`src/rtl/mult_div_unit.sv`:
```
// mult_div_unit: iterative 32-bit MULT/MULTU/DIV/DIVU with HI/LO (ports: clk, rst_n, start, op, A, B, wr_hi, wr_lo, wr_data -> busy, done, div_by_zero, HI, LO)
module mult_div_unit (
  input  logic        clk,
  input  logic        rst_n,
  input  logic        start,
  input  logic [1:0]  op,
  input  logic [31:0] A,
  input  logic [31:0] B,
  input  logic        wr_hi,
  input  logic        wr_lo,
  input  logic [31:0] wr_data,
  output logic        busy,
  output logic        done,
  output logic        div_by_zero,
  output logic [31:0] HI,
  output logic [31:0] LO
);
  typedef enum logic [1:0] {IDLE, RUN, FIX} state_t;
  state_t      state;
  logic [4:0]  cnt;
  logic        is_div, sa, sb, bz;
  logic [31:0] a, b;
  logic [63:0] acc;
  logic [32:0] rem;
  logic [31:0] a_mag, b_mag, quo, rmd, a_orig;
  logic [32:0] msum, shl;
  logic [33:0] diff;
  logic [63:0] prod;
  always_comb begin
    a_mag  = (~op[0] & A[31]) ? -A : A;
    b_mag  = (~op[0] & B[31]) ? -B : B;
    msum   = {1'b0, acc[63:32]} + (acc[0] ? {1'b0, a} : 33'd0);
    shl    = {rem[31:0], acc[31]};
    diff   = {1'b0, shl} - {2'b00, b};
    prod   = (sa ^ sb) ? -acc : acc;
    quo    = (sa ^ sb) ? -acc[31:0] : acc[31:0];
    rmd    = sa ? -rem[31:0] : rem[31:0];
    a_orig = sa ? -a : a;
  end
  assign busy = state != IDLE;
  always_ff @(posedge clk or negedge rst_n) begin
    if (!rst_n) begin
      state       <= IDLE;
      cnt         <= 5'd0;
      is_div      <= 1'b0;
      sa          <= 1'b0;
      sb          <= 1'b0;
      bz          <= 1'b0;
      a           <= '0;
      b           <= '0;
      acc         <= '0;
      rem         <= '0;
      done        <= 1'b0;
      div_by_zero <= 1'b0;
      HI          <= '0;
      LO          <= '0;
    end else begin
      done <= 1'b0;
      case (state)
        IDLE: if (start) begin
          state  <= RUN;
          cnt    <= 5'd0;
          is_div <= op[1];
          sa     <= ~op[0] & A[31];
          sb     <= ~op[0] & B[31];
          bz     <= op[1] & (B == 32'd0);
          a      <= a_mag;
          b      <= b_mag;
          acc    <= {32'd0, op[1] ? a_mag : b_mag};
          rem    <= '0;
        end else begin
          if (wr_hi) HI <= wr_data;
          if (wr_lo) LO <= wr_data;
        end
        RUN: begin
          cnt <= cnt + 5'd1;
          if (cnt == 5'd31) state <= FIX;
          if (is_div) begin
            acc[31:0] <= {acc[30:0], ~diff[33]};
            rem       <= diff[33] ? shl : diff[32:0];
          end else
            acc <= {msum, acc[31:1]};
        end
        FIX: begin
          state       <= IDLE;
          done        <= 1'b1;
          div_by_zero <= bz;
          HI          <= bz ? a_orig : is_div ? rmd : prod[63:32];
          LO          <= bz ? 32'hFFFF_FFFF : is_div ? quo : prod[31:0];
        end
        default: state <= IDLE;
      endcase
    end
  end
endmodule

```
`config.mk`:
```
export PLATFORM = asap7
export DESIGN_NAME = mult_div_unit
export DESIGN_NICKNAME = d
export VERILOG_FILES = /design/src/rtl/mult_div_unit.sv
export SDC_FILE = /design/constraint.sdc
export NUM_CORES = 1
export LEC_CHECK = 0
export ABC_AREA = 1
export BUFFER_PORTS_ARGS = -buffer_cell BUFx2_ASAP7_75t_R
export CAP_MARGIN = 20
export CORE_ASPECT_RATIO = 0.9
export CORE_MARGIN = 2
export CORE_UTILIZATION = 25
export CORNER = TC
export DETAILED_ROUTE_END_ITERATION = 16
export HOLD_SLACK_MARGIN = 8.0
export PLACE_DENSITY = 0.48
export RECOVER_POWER = 100
export SYNTH_ARGS = -nofsm -noshare
export SYNTH_HDL_FRONTEND = slang
export SYNTH_SLANG_ARGS = --single-unit
```
`constraint.sdc`:
```
# times in ps, capacitances in fF
create_clock -name clk -period 1110 [get_ports clk]
set_clock_uncertainty 20 [all_clocks]
set_input_delay 166.5 -clock clk [delete_from_list [all_inputs] [get_ports clk]]
set_output_delay 166.5 -clock clk [all_outputs]
set_load 2 [all_outputs]
```
After elaboration in Yosys (flattened, before gate mapping)
Index checks and enable logic that the tools add are counted.
{ "totals": {"ff_bits": 237, "latch_bits": 0, "ramBits": 0, "rom_bits": 0, "input_bits": 103, "out_inout_bits": 67, "elab_cells": 84, "mem_count": 0} }
{ "classes": {"addsub": 9, "mul": 0, "div": 0, "magnitude_cmp": 0, "eq_ne": 10, "shift": 0, "muxes": 32, "n_bitwise": 6, "reduce_logical": 12} }
{ "op_table": {"columns": ["operator", "count"], "rows": [
  ["$mux W32", 20],
  ["$pmux W32 S2", 3],
  ["$neg A32 Y32", 5],
  ["$mux W64", 2],
  ["$pmux W64 S2", 1],
  ["$neg A64 Y64", 1],
  ["$sub A33 B32 Y34", 1],
  ["$add A32 B32 Y33", 1],
  ["$logic_not A32 Y1", 1],
  ["$ne A2 B2 Y1 const B", 7],
  ["$reduce_and A3 Y1", 4],
  ["$pmux W5 S2", 1],
  ["$reduce_and A2 Y1", 3],
  ["$reduce_bool A2 Y1", 3],
  ["$add A5 B1 Y5 const B", 1],
  ["$eq A5 B5 Y1 const B", 1],
  ["$mux W5", 1],
  ["$mux W2", 2],
  ["$pmux W2 S2", 1],
  ["$and A1 B1 Y1", 3],
  ["$eq A2 B1 Y1 const B", 1],
  ["$eq A2 B2 Y1 const B", 1],
  ["$logic_not A2 Y1", 1],
  ["$not A1 Y1", 2],
  ["other kinds (2)", 2]
]} }

Longest topological paths before layout
Gate-level depths: netlist (run 1).
{ "depth": {"depth_word": 6, "depth_mapped": 15} }

Worst setup path before layout (run 1)
No wires, ideal clock.
{ "synth_path": {"kind": "input-to-reg", "from": "input B[2]", "to": "register acc[24]", "setup_time_ps": 28.0, "arrival_time_ps": 399.9, "path_slack_ps": 662.2, "path_stages": 9, "path_cell_list": "OR3x1 > NOR2x1 > AND2x2 > NAND3x1 > OAI21x1 > XOR2x2 > NAND2x1 > NAND2x1 > AOI22x1"} }
{ "synth_between": {"elab_chain_len": 5} }
{ "synth_lines": {"columns": ["element", "line", "source"], "rows": [
  ["start: declaration", "8", "input logic [31:0] B,"],
  ["$neg A32 Y32", "31", "b_mag = (~op[0] & B[31]) ? -B : B;"],
  ["$mux W32", "31", null],
  ["$mux W32", "69", "acc <= {32'd0, op[1] ? a_mag : b_mag};"],
  ["$mux W64", "60", "IDLE: if (start) begin"],
  ["$pmux W64 S2", "59", "case (state)"],
  ["end signal: assignment", "69", null],
  ["end signal: assignment", "79", "acc[31:0] <= {acc[30:0], ~diff[33]};"],
  ["end signal: assignment", "82", "acc <= {msum, acc[31:1]};"],
  ["end: declaration", "23", "logic [63:0] acc;"]
]} }
No other way between the ends. The select of a mux whose other input is x is not followed.
A chain may end at the register's enable or synchronous reset.

Final worst setup path (run 1)
{ "layout_path": {"from": "register state[1]", "to": "register a[13]"} }
{ "layout_between": {"elab_chain_len": 2} }
{ "layout_lines": {"columns": ["element", "line", "source"], "rows": [
  ["start: declaration", "19", "state_t state;"],
  ["start signal: assignment", "43", "state <= IDLE;"],
  ["start signal: assignment", "61", "state <= RUN;"],
  ["start signal: assignment", "77", "if (cnt == 5'd31) state <= FIX;"],
  ["$logic_not A2 Y1", "59", null],
  ["$reduce_and A2 Y1 (no line)", null, null],
  ["end signal: assignment", "67", "a <= a_mag;"],
  ["end: declaration", "22", "logic [31:0] a, b;"]
]} }
No other way between the ends.

==> results of run 1 <==
## layer usage
layer	wire [um]	global-route usage [%]	share of wire [%]
M2	5510	21.0	44
M7	0	0	0
M3	5680	15.4	46
M6	0	0	0
M4	1060	2.05	8.5
M5	206	0.756	1.7
## synthesized netlist by cell type (2+ instances only)
cell,n
XNOR2x1,2
XOR2x2,126
AND3x1,111
NOR2x1,340
OR3x1,61
MAJx2,2
AND4x1,28
DFFASRHQNx1,237
OAI21x1,261
AO221x1,33
BUFx5,2
BUFx4f,3
BUFx2,133
XNOR2x2,35
FAx1,2
AOI221x1,18
AO22x1,11
OA21x2,97
NAND3x1,38
INVx3,2
AO21x1,325
OR4x1,12
OR2x2,21
NOR3x1,17
INVx1,419
BUFx6f,4
NAND2x1,296
AO32x1,6
AOI22x1,13
AOI21x1,207
AO22x2,2
AND5x1,2
BUFx3,15
AND2x2,200
OAI22x1,20
INVx2,8
NAND2x2,12
OA22x2,13
## kinds of logic (layout without fill, tap and decap cells)
logic type,count (synthesis),count (layout)
xor+xnor,163,163
buf+inv,586,651
other cells,1,237
compound gates,1007,1007
simple gates,1142,1142
flops,237,237
fa+ha+maj,4,4
## power by group
part / internal [W] / switching, W / total (W) / leakage, nW
clock network: 0.000103 / 0.000113 / 0.000216 / 9.51
logic: 0.000936 / 0.00127 / 0.00220 / 220
registers: 0.000433 / 0.000198 / 0.000631 / 40.7
total: 0.00147 / 0.00158 / 0.00305 / 271
## worst register-to-register path, delay by kind of cell, from the launching register on
kind / cells / stage delay, ps
AO/OA/AOI/OAI: 1 / 31
buffers and inverters: 3 / 515
flip-flops: 1 / 91
AND/OR/NAND/NOR: 3 / 134
## stage by stage
step	cell area, um^2	hold WS [ps]	power (W)	cells
global route	393	41.4	0.00317	3774
global placement	387	38.9	0.00282	3745
floorplan	374	36.4	0.00248	3376
finish	393	38.9	0.00305	3774
CTS	393	38.7	0.00304	3774
detailed placement	387	38.9	0.00282	3745
## registers in the layout, indices dropped and copies added, names as in the netlist
register,flops
cnt,5
sa,1
is_div,1
b,32
HI,32
sb,1
LO,32
done,1
bz,1
a,32
div_by_zero,1
acc,64
rem,32
state,2
## layout make-up
type                            instances  area [um^2]  area share, %
Multi-Input combinational cell       2316          243           61.9
Sequential cell                       237         89.8           22.9
Inverter                              429         19.0           4.83
Timing Repair Buffer                  193         14.2           3.62
Tie cell                              237         10.4           2.64
Tap cell                              333         9.71           2.47
Clock buffer                           18         5.09           1.30
Clock inverter                         11         1.60          0.408
## path summary, 6_finish.rpt
kind,startpoint,slack [ps],cells past startpoint,endpoint
worst max-delay path,state[1]$_DFFE_PN0P_,306,7,a[13]$_DFFE_PN0P_
worst min-delay path,HI[10]$_DFFE_PN0P_,39,1,HI[10]$_DFFE_PN0P_
worst max register to register,state[1]$_DFFE_PN0P_,306,7,a[13]$_DFFE_PN0P_
worst min register to register,HI[10]$_DFFE_PN0P_,39,1,HI[10]$_DFFE_PN0P_
max in group asynchronous,rst_n,667,2,b[15]$_DFFE_PN0P_
min in group asynchronous,rst_n,110,1,rem[30]$_DFFE_PN0P_
==> impl_metrics.yaml, run 1 <==
sta:
  slew_violations: 227
  finalSetupViolations: 0
  fin_tns_setup_ps: 0
  period_minus_slack_ps: 804
  finalCritPeriodShare_pct: 72.4
  setup_slack_ps: 306
  slew_headroom_pct: -67.6
  rsz0062_at_grt: "no"
  fmax_mhz: 1240
  tightest_slew_ps: 536
  final-hold-violation-count: 0
pwr:
  pwr_density_cell_nw_per_um2: 7770
  power_leakage_nw: 271
  vdd_drop_max_mv: 2.50
yosys:
  yosys.area_share.simple_pct: 29.0
  synth_cell_type_count: 44
  netlist_instances: 3140
  synth_ff_type: "DFFASRHQNx1"
  synth_top_area_share_pct: 24.7
  ys_ff_latch: 237
  yosys.area_share.adder_pct: 0.184
  synth_xor_area_share_pct: 7.19
  synth_compound_area_share_pct: 30.4
  syn_avg_cell_area_um2: 0.116
  synth_comb_area_leader: "compound AO/OA/AOI/OAI gates"
  yosysWarnings: 1
  synth_area_um2: 364
  synth-seq-area-share_pct: 24.7
  async_reset_ff_share_pct: 100
  synthTopCellsByArea: "DFFASRHQNx1 25%, OAI21x1 8.4%, NOR2x1 8.2%, AO21x1 7.8%, NAND2x1 7.1%"
  yosysTopAreaCell: "DFFASRHQNx1"
global_routing:
  grt.total_usage_pct: 8.08
  grt_pass1_vias: 24700
  grt_start_max_net_pins: 70
  grt_pass1_wl_um: 17300
  overflow: 0
routing:
  drt_wl_total_um: 12500
  drcViolationCount: 0
  dr.pass1.iters: 4
  antenna_left: 0
  drt_iter0_markers: 540
  wl_per_cell_um: 3.30
  vias_per_cell: 7.81
  vias: 29500
die:
  die_h_um: 40.2
  initial_core_util_pct: 25.3
  core_area_um2: 1440
  dieWidth_um: 44.2
  fp.dieArea_um2: 1780
  io_pins: 170
  core.rowCount: 133
clock_network:
  ctsLongestPathBuffers: 3
  cts_setup_buffers: 0
  clk_pin_slew_ps: 19
  clock_latency_ps: 96
  postCtsHoldBufs: 0
  root_buffer: "BUFx8"
  cts_resized: 0
  numCtsBuffers: 17
  cts_tree: "done"
  htree_num_levels: 1
  cts_sinks: 237
setup_path:
  critPathBufInv: 3
  max_stage_delay_ps: 228
  crit_fanout: 65
  crit_family: "buffers and inverters"
  arrival_ps: 866
  cp_slowest_cell: "INVx1"
  crit_path_cell_trace: "NAND2x1 > NOR2x1 > BUFx2 > INVx1 > BUFx2 > NOR2x1 > AO21x1"
  startpoint_type: "flip-flop"
  endpoint_kind: "flip-flop"
  crit_type: "flip-flop to flip-flop"
  worstPathRequired_ps: 1173
outcome:
  status: "finished, violations left"
  failed_checks: "capacitance limit, slew limit"
final_layout:
  diodes: 0
  fillers: 7013
  mostFrequentLayoutCells: "417 x INVx1, 340 x NOR2x1, 325 x AO21x1"
  layout_commonest_cell: "INVx1"
  utilization_pct: 27.3
  nNetsFinal: 3536
  drive_above_1_share_pct: 21.7
  syn2layout_area_growth_pct: 7.91
placement:
  pre_cts_ws_ps: 511
  dp_hpwl_um: 10100
  port_buffers: 169
  gp_congestion: 0.609
flow_run:
  drv_cap: 1
hold_path:
  hold_class: "flip-flop to flip-flop"
No activity file was read; power rests on OpenSTA's default activity.
==> run 2: changes to the inputs <==
- ABC_AREA: 1 -> 0
- clock period: 1110 -> 780 ps (I/O delays scaled with it)
==> run 2 against run 1 <==
  * The run ends with slew limit unresolved
  * Clock power grew 44%
  * Critical path depth grew 2
  * Area after synthesis shrank 9.5%
  * Hold slack lost 4.3 ps
  * Largest cell class unchanged
  * Cell count shrank 17%
  * Via count shrank 12%
  * Critical endpoint is now rem[21]$_DFFE_PN0P_
  * Utilization grew 0.081 points
  * Largest power group unchanged
==> impl_metrics.yaml, run 2 <==
outcome:
  status: "finished, violations left"
  failed_checks: "slew limit"
placement:
  gp_congestion: 0.607
  pre_cts_ws_ps: 202
  dp_hpwl_um: 8690
  port_buffers: 169
routing:
  vias_per_cell: 8.29
  dr.pass1.iters: 4
  antenna_left: 0
  vias: 26100
  drt_wl_total_um: 11000
  drt_iter0_markers: 662
  drcViolationCount: 0
  wl_per_cell_um: 3.50
yosys:
  yosysWarnings: 1
  synth_cell_type_count: 47
  synth_most_common_cell: "AO21x1"
  async_reset_ff_share_pct: 100
  yosysTopAreaCell: "DFFASRHQNx1"
  synth_ff_type: "DFFASRHQNx1"
  syn_avg_cell_area_um2: 0.128
  synth-seq-area-share_pct: 27.3
  synth_top_area_share_pct: 27.3
  ys_ff_latch: 237
  netlist_instances: 2565
  synthTopCellsByCount: "240 x AO21x1, 237 x DFFASRHQNx1, 237 x XNOR2x2"
  synth_area_um2: 329
  synthTopCellsByArea: "DFFASRHQNx1 27%, XNOR2x2 12%, AO21x1 6.4%, OA21x2 4.8%, NAND2x1 4.6%"
sta:
  slew_violations: 220
  final-hold-violation-count: 0
  tightest_slew_ps: 445
  finalSetupViolations: 0
  rsz0062_at_grt: "no"
  finalCritPeriodShare_pct: 81.6
  setup_slack_ps: 144
  fin_tns_setup_ps: 0
  fmax_mhz: 1570
  slew_headroom_pct: -39.0
  period_minus_slack_ps: 636
setup_path:
  endpoint_kind: "flip-flop"
  crit_fanout: 31
  cp_slowest_cell: "AO21x1"
  max_stage_delay_ps: 136
  reg2reg_slack_ps: 144
  crit_family: "compound AO/OA/AOI/OAI gates"
  worstPathRequired_ps: 831
  path_common_cell: "AO21x1"
  critPathBufInv: 1
  crit_path_cell_trace: "XNOR2x2 > AND2x2 > AND4x1 > AND5x1 > AO221x1 > AO21x1 > BUFx2 > AO21x1 > AO32x1"
  arrival_ps: 688
  startpoint_type: "flip-flop"
  crit_type: "flip-flop to flip-flop"
pwr:
  p_int_w: 0.00210
  pwr_density_cell_nw_per_um2: 10600
  p_sw_share_pct: 44.1
  pwr-share-comb_pct: 67.2
  seq_power_share_pct: 24.5
  pwr-share-clk_pct: 8.3
  power_leakage_nw: 261
  vdd_drop_max_mv: 3.57
  p_switching_w: 0.00166
global_routing:
  grt_pass1_wl_um: 15200
  grt.total_usage_pct: 7.75
  grt_pass1_vias: 21900
  overflow: 0
  grt_start_max_net_pins: 93
clock_network:
  clock_latency_ps: 93
  htree_num_levels: 1
  cts_sinks: 237
  ctsLongestPathBuffers: 3
  cts_setup_buffers: 0
  numCtsBuffers: 17
  root_buffer: "BUFx8"
  cts_tree: "done"
  clk_pin_slew_ps: 16
final_layout:
  largest_register_ffs: 64
  drive_above_1_share_pct: 39.1
  fillers: 6149
  syn2layout_area_growth_pct: 7.85
  layout_commonest_cell: "AO21x1"
  nNetsFinal: 2926
  mostFrequentLayoutCells: "240 x AO21x1, 237 x DFFASRHQNx1, 237 x TIEHIx1, 237 x XNOR2x2, 190 x INVx1"
  diodes: 0
  max_flop_register: "acc"
die:
  initial_core_util_pct: 25.4
  die_h_um: 38.4
  core.rowCount: 126
  fp.dieArea_um2: 1620
  dieWidth_um: 42.3
  core_area_um2: 1300
  io_pins: 170
hold_path:
  hold_class: "input port to flip-flop"
flow_run:
  drv_cap: 0
## run 2: layout make-up
cell class                 count  area, um^2  area share [%]
clock buffer                  22        5.90            1.66
clock inverter                 7       0.671           0.189
inverter                     192        8.43            2.37
multi-input combinational   1938         216            60.8
sequential                   237        89.8            25.3
tap                          316        9.21            2.59
tie                          237        10.4            2.92
timing repair buffer         198        14.8            4.16
## run 2: power groups by stage
stage / Clock, W / Sequential, W / Combinational, W
6_report: 0.000312 / 0.000918 / 0.00252
5_1_grt: 0.000327 / 0.000934 / 0.00262
4_1_cts: 0.000316 / 0.000915 / 0.00252
3_5_place_dp: 0 / 0.000921 / 0.00251
3_3_place_gp: 0 / 0.000923 / 0.00251
2_1_floorplan: 0 / 0.000737 / 0.00231
## run 2: what timing repair did
action                                 CTS  global route
gates resized for setup                  0             0
hold buffers                             1             0
endpoints found under the hold margin    4             0
## run 2: logic make-up after synthesis
kind of cell / count (synthesis) / share of synthesized area [%]
AOI/OAI and AO/OA: 782 / 26.4
DFF: 237 / 27.3
and+or+nand+nor: 814 / 22.9
other: 1 / 0.0133
adders and majority gates: 39 / 1.60
buffers and inverters: 389 / 6.97
xor gates and xnor gates: 303 / 14.8
## run 2: final timing paths
| check | cells after the start | start | endpoint |
|---|---|---|---|
| setup / recovery | 9 | rem[24]$_DFFE_PN0P_ | rem[21]$_DFFE_PN0P_ |
| hold / removal | 3 | wr_data[26] | HI[26]$_DFFE_PN0P_ |
| setup reg to reg | 9 | rem[24]$_DFFE_PN0P_ | rem[21]$_DFFE_PN0P_ |
| hold reg to reg | 1 | HI[26]$_DFFE_PN0P_ | HI[26]$_DFFE_PN0P_ |
| max in group asynchronous | 4 | rst_n | b[23]$_DFFE_PN0P_ |
| min in group asynchronous | 2 | rst_n | div_by_zero$_DFFE_PN0P_ |
## run 2: routing by layer
layer / vias up / GRT usage (%) / wire length (um)
M3: 1349 / 15.6 / 5300
M7: - / 0 / 0
M1: 9205 / - / -
M2: 15300 / 18.5 / 4490
M5: 10 / 2.15 / 501
M6: 0 / 0 / 0
M4: 230 / 1.43 / 723
## run 2: worst min-delay path: stages
cell and delay [ps]:
BUFx2 18, AOI21x1 12, AOI22x1 11
## run 2: through the flow
stage	util, %	instances	area (um^2)	hold slack, ps	power (W)
detailed placement	26.9	3116	349	38.3	0.00343
CTS	27.4	3146	356	22.6	0.00375
global placement	26.9	3116	349	37.1	0.00343
global route	27.4	3147	355	28.9	0.00388
finish	27.4	3147	355	34.5	0.00375
floorplan	-	2801	340	35.1	0.00304
==> run 3: changes to the inputs <==
- PLACE_DENSITY: 0.48 -> 0.49
- clock period: 780 -> 560 ps (I/O delays scaled with it)
==> run 3 against run 2 <==
  * The run still ends with slew limit unresolved
  * Sequential share of layout area fell by 0.49 points
  * Critical path depth rose by 2
  * Combinational power rose by 46%
  * Register-to-register slack got worse by 130 ps
  * Critical endpoint is now acc[59]$_DFFE_PN0P_
  * Clock power rose by 38%
==> impl_metrics.yaml, run 3 (synthesis results as in run 2) <==
setup_path:
  crit_path_cell_trace: "BUFx10 > OR2x2 > XNOR2x2 > OA31x2 > OR4x1 > OA221x2 > OAI21x1 > AO221x1 > AOI221x1 > XOR2x2 > OAI22x1"
  crit_start: "acc[0]$_DFFE_PN0P_"
  arrival_ps: 589
  cp_slowest_cell: "DFFASRHQNx1"
  endpoint_kind: "flip-flop"
  startpoint_type: "flip-flop"
  max_stage_delay_ps: 78
  crit_fanout: 74
  reg2reg_from: "acc[0]$_DFFE_PN0P_"
  worstPathRequired_ps: 601
  crit_family: "compound AO/OA/AOI/OAI gates"
  crit_type: "flip-flop to flip-flop"
  critPathBufInv: 1
routing:
  dr.pass1.iters: 5
  drcViolationCount: 0
  wl_per_cell_um: 3.43
  vias_per_cell: 8.19
  drt_iter0_markers: 718
  vias: 26400
  antenna_left: 0
  drt_wl_total_um: 11100
final_layout:
  diodes: 0
  drive_above_1_share_pct: 40.8
  nNetsFinal: 3007
  largest_register_ffs: 64
  syn2layout_area_growth_pct: 9.99
  utilization_pct: 27.9
  max_flop_register: "acc"
  mostFrequentLayoutCells: "240 x AO21x1, 237 x DFFASRHQNx1, 237 x TIEHIx1, 237 x XNOR2x2, 217 x BUFx2"
  stdcell_area_um2: 362
  layout_commonest_cell: "AO21x1"
global_routing:
  grt.total_usage_pct: 7.80
  grt_pass1_vias: 22000
  use_m2_pct: 18.0
  grt_pass1_wl_um: 15300
  grt_use_m3_pct: 16.1
  busiest_layer: "M2"
  use_m4_pct: 1.77
  overflow: 0
  grt_start_max_net_pins: 75
clock_network:
  postCtsHoldBufs: 25
  root_buffer: "BUFx8"
  numCtsBuffers: 17
  cts_sinks: 237
  cts_resized: 0
  ctsLongestPathBuffers: 3
  htree_num_levels: 1
  clock_latency_ps: 92
  cts_tree: "done"
  cts_setup_buffers: 0
  clk_pin_slew_ps: 16
sta:
  fmax_mhz: 1830
  finalSetupViolations: 0
  slew_violations: 30
  period_minus_slack_ps: 548
  finalCritPeriodShare_pct: 97.8
  tightest_slew_ps: 337
  slew_headroom_pct: -5.33
  whs_ps: 16.8
  rsz0062_at_grt: "no"
  final-hold-violation-count: 0
die:
  core_area_um2: 1300
  fp.dieArea_um2: 1620
  dieWidth_um: 42.3
  initial_core_util_pct: 25.4
  die_h_um: 38.4
  io_pins: 170
  core.rowCount: 126
hold_path:
  hp-start: "A[22]"
  hold_class: "input port to flip-flop"
pwr:
  vdd_drop_max_mv: 6.43
  p_switching_w: 0.00231
  seq_power_share_pct: 22.3
  p_int_w: 0.00298
  p_sw_share_pct: 43.7
  pwr_density_cell_nw_per_um2: 14600
  power_leakage_nw: 271
  pwr-share-clk_pct: 8.2
  pwr-share-comb_pct: 69.5
outcome:
  status: "finished, violations left"
  failed_checks: "slew limit"
placement:
  placed_cell_area_um2: 355
  port_buffers: 169
  gp_congestion: 0.600
  dp_hpwl_um: 8870
flow_run:
  drv_cap: 0
==> run 3: per-stage QoR <==
step	cells	setup slack, ps	total power, W	TNS, ps
floorplan	2801	-33.1	0.00426	-135
global placement	3174	31.3	0.00486	0
detailed placement	3174	29.8	0.00486	0
CTS	3227	29.1	0.00530	0
global route	3227	11.9	0.00548	0
finish	3227	12.5	0.00529	0
==> run 3: power by group through the flow <==
| stage | clock network (W) | logic, W | registers (W) |
|---|---|---|---|
| 2_1_floorplan | 0 | 0.00323 | 0.00103 |
| 3_5_place_dp | 0 | 0.00367 | 0.00119 |
| 5_1_grt | 0.000451 | 0.00382 | 0.00120 |
| 3_3_place_gp | 0 | 0.00367 | 0.00119 |
| 4_1_cts | 0.000435 | 0.00368 | 0.00118 |
| 6_report | 0.000431 | 0.00368 | 0.00118 |
==> run 3: path summary, 6_finish.rpt <==
kind                                       endpoint  slack (ps)  cells after the start
max in group asynchronous         b[22]$_DFFE_PN0P_         247                      4
worst min-delay path              a[22]$_DFFE_PN0P_          17                      3
worst min register to register   HI[26]$_DFFE_PN0P_          37                      1
worst max-delay path            acc[59]$_DFFE_PN0P_          12                     11
min in group asynchronous       acc[59]$_DFFE_PN0P_          67                      3
worst max register to register  acc[59]$_DFFE_PN0P_          12                     11
==> run 3: worst register-to-register path, stage delays in order, from the launching register on <==
cell and delay (ps):
DFFASRHQNx1 78, BUFx10 43, OR2x2 100, XNOR2x2 37, OA31x2 28, OR4x1 44, OA221x2 36, OAI21x1 14
AO221x1 40, AOI221x1 26, XOR2x2 38, OAI22x1 14
==> run 3: final cells by class <==
cell class              instances  area (um^2)
fillers                      6205          937
flip-flops and latches        237         89.8
repair buffers                279         21.9
tie cells                     237         10.4
clock buffers                  24         6.05
inverters                     192         8.43
well taps                     316         9.21
multi-input cells            1938          216
clock inverters                 4        0.452
==> run 3: layer usage <==
metal	vias up	wire length, um
M7	-	0
M6	0	0
M5	4	431
M4	202	805
M3	1367	5410
M2	15500	4430
M1	9365	-
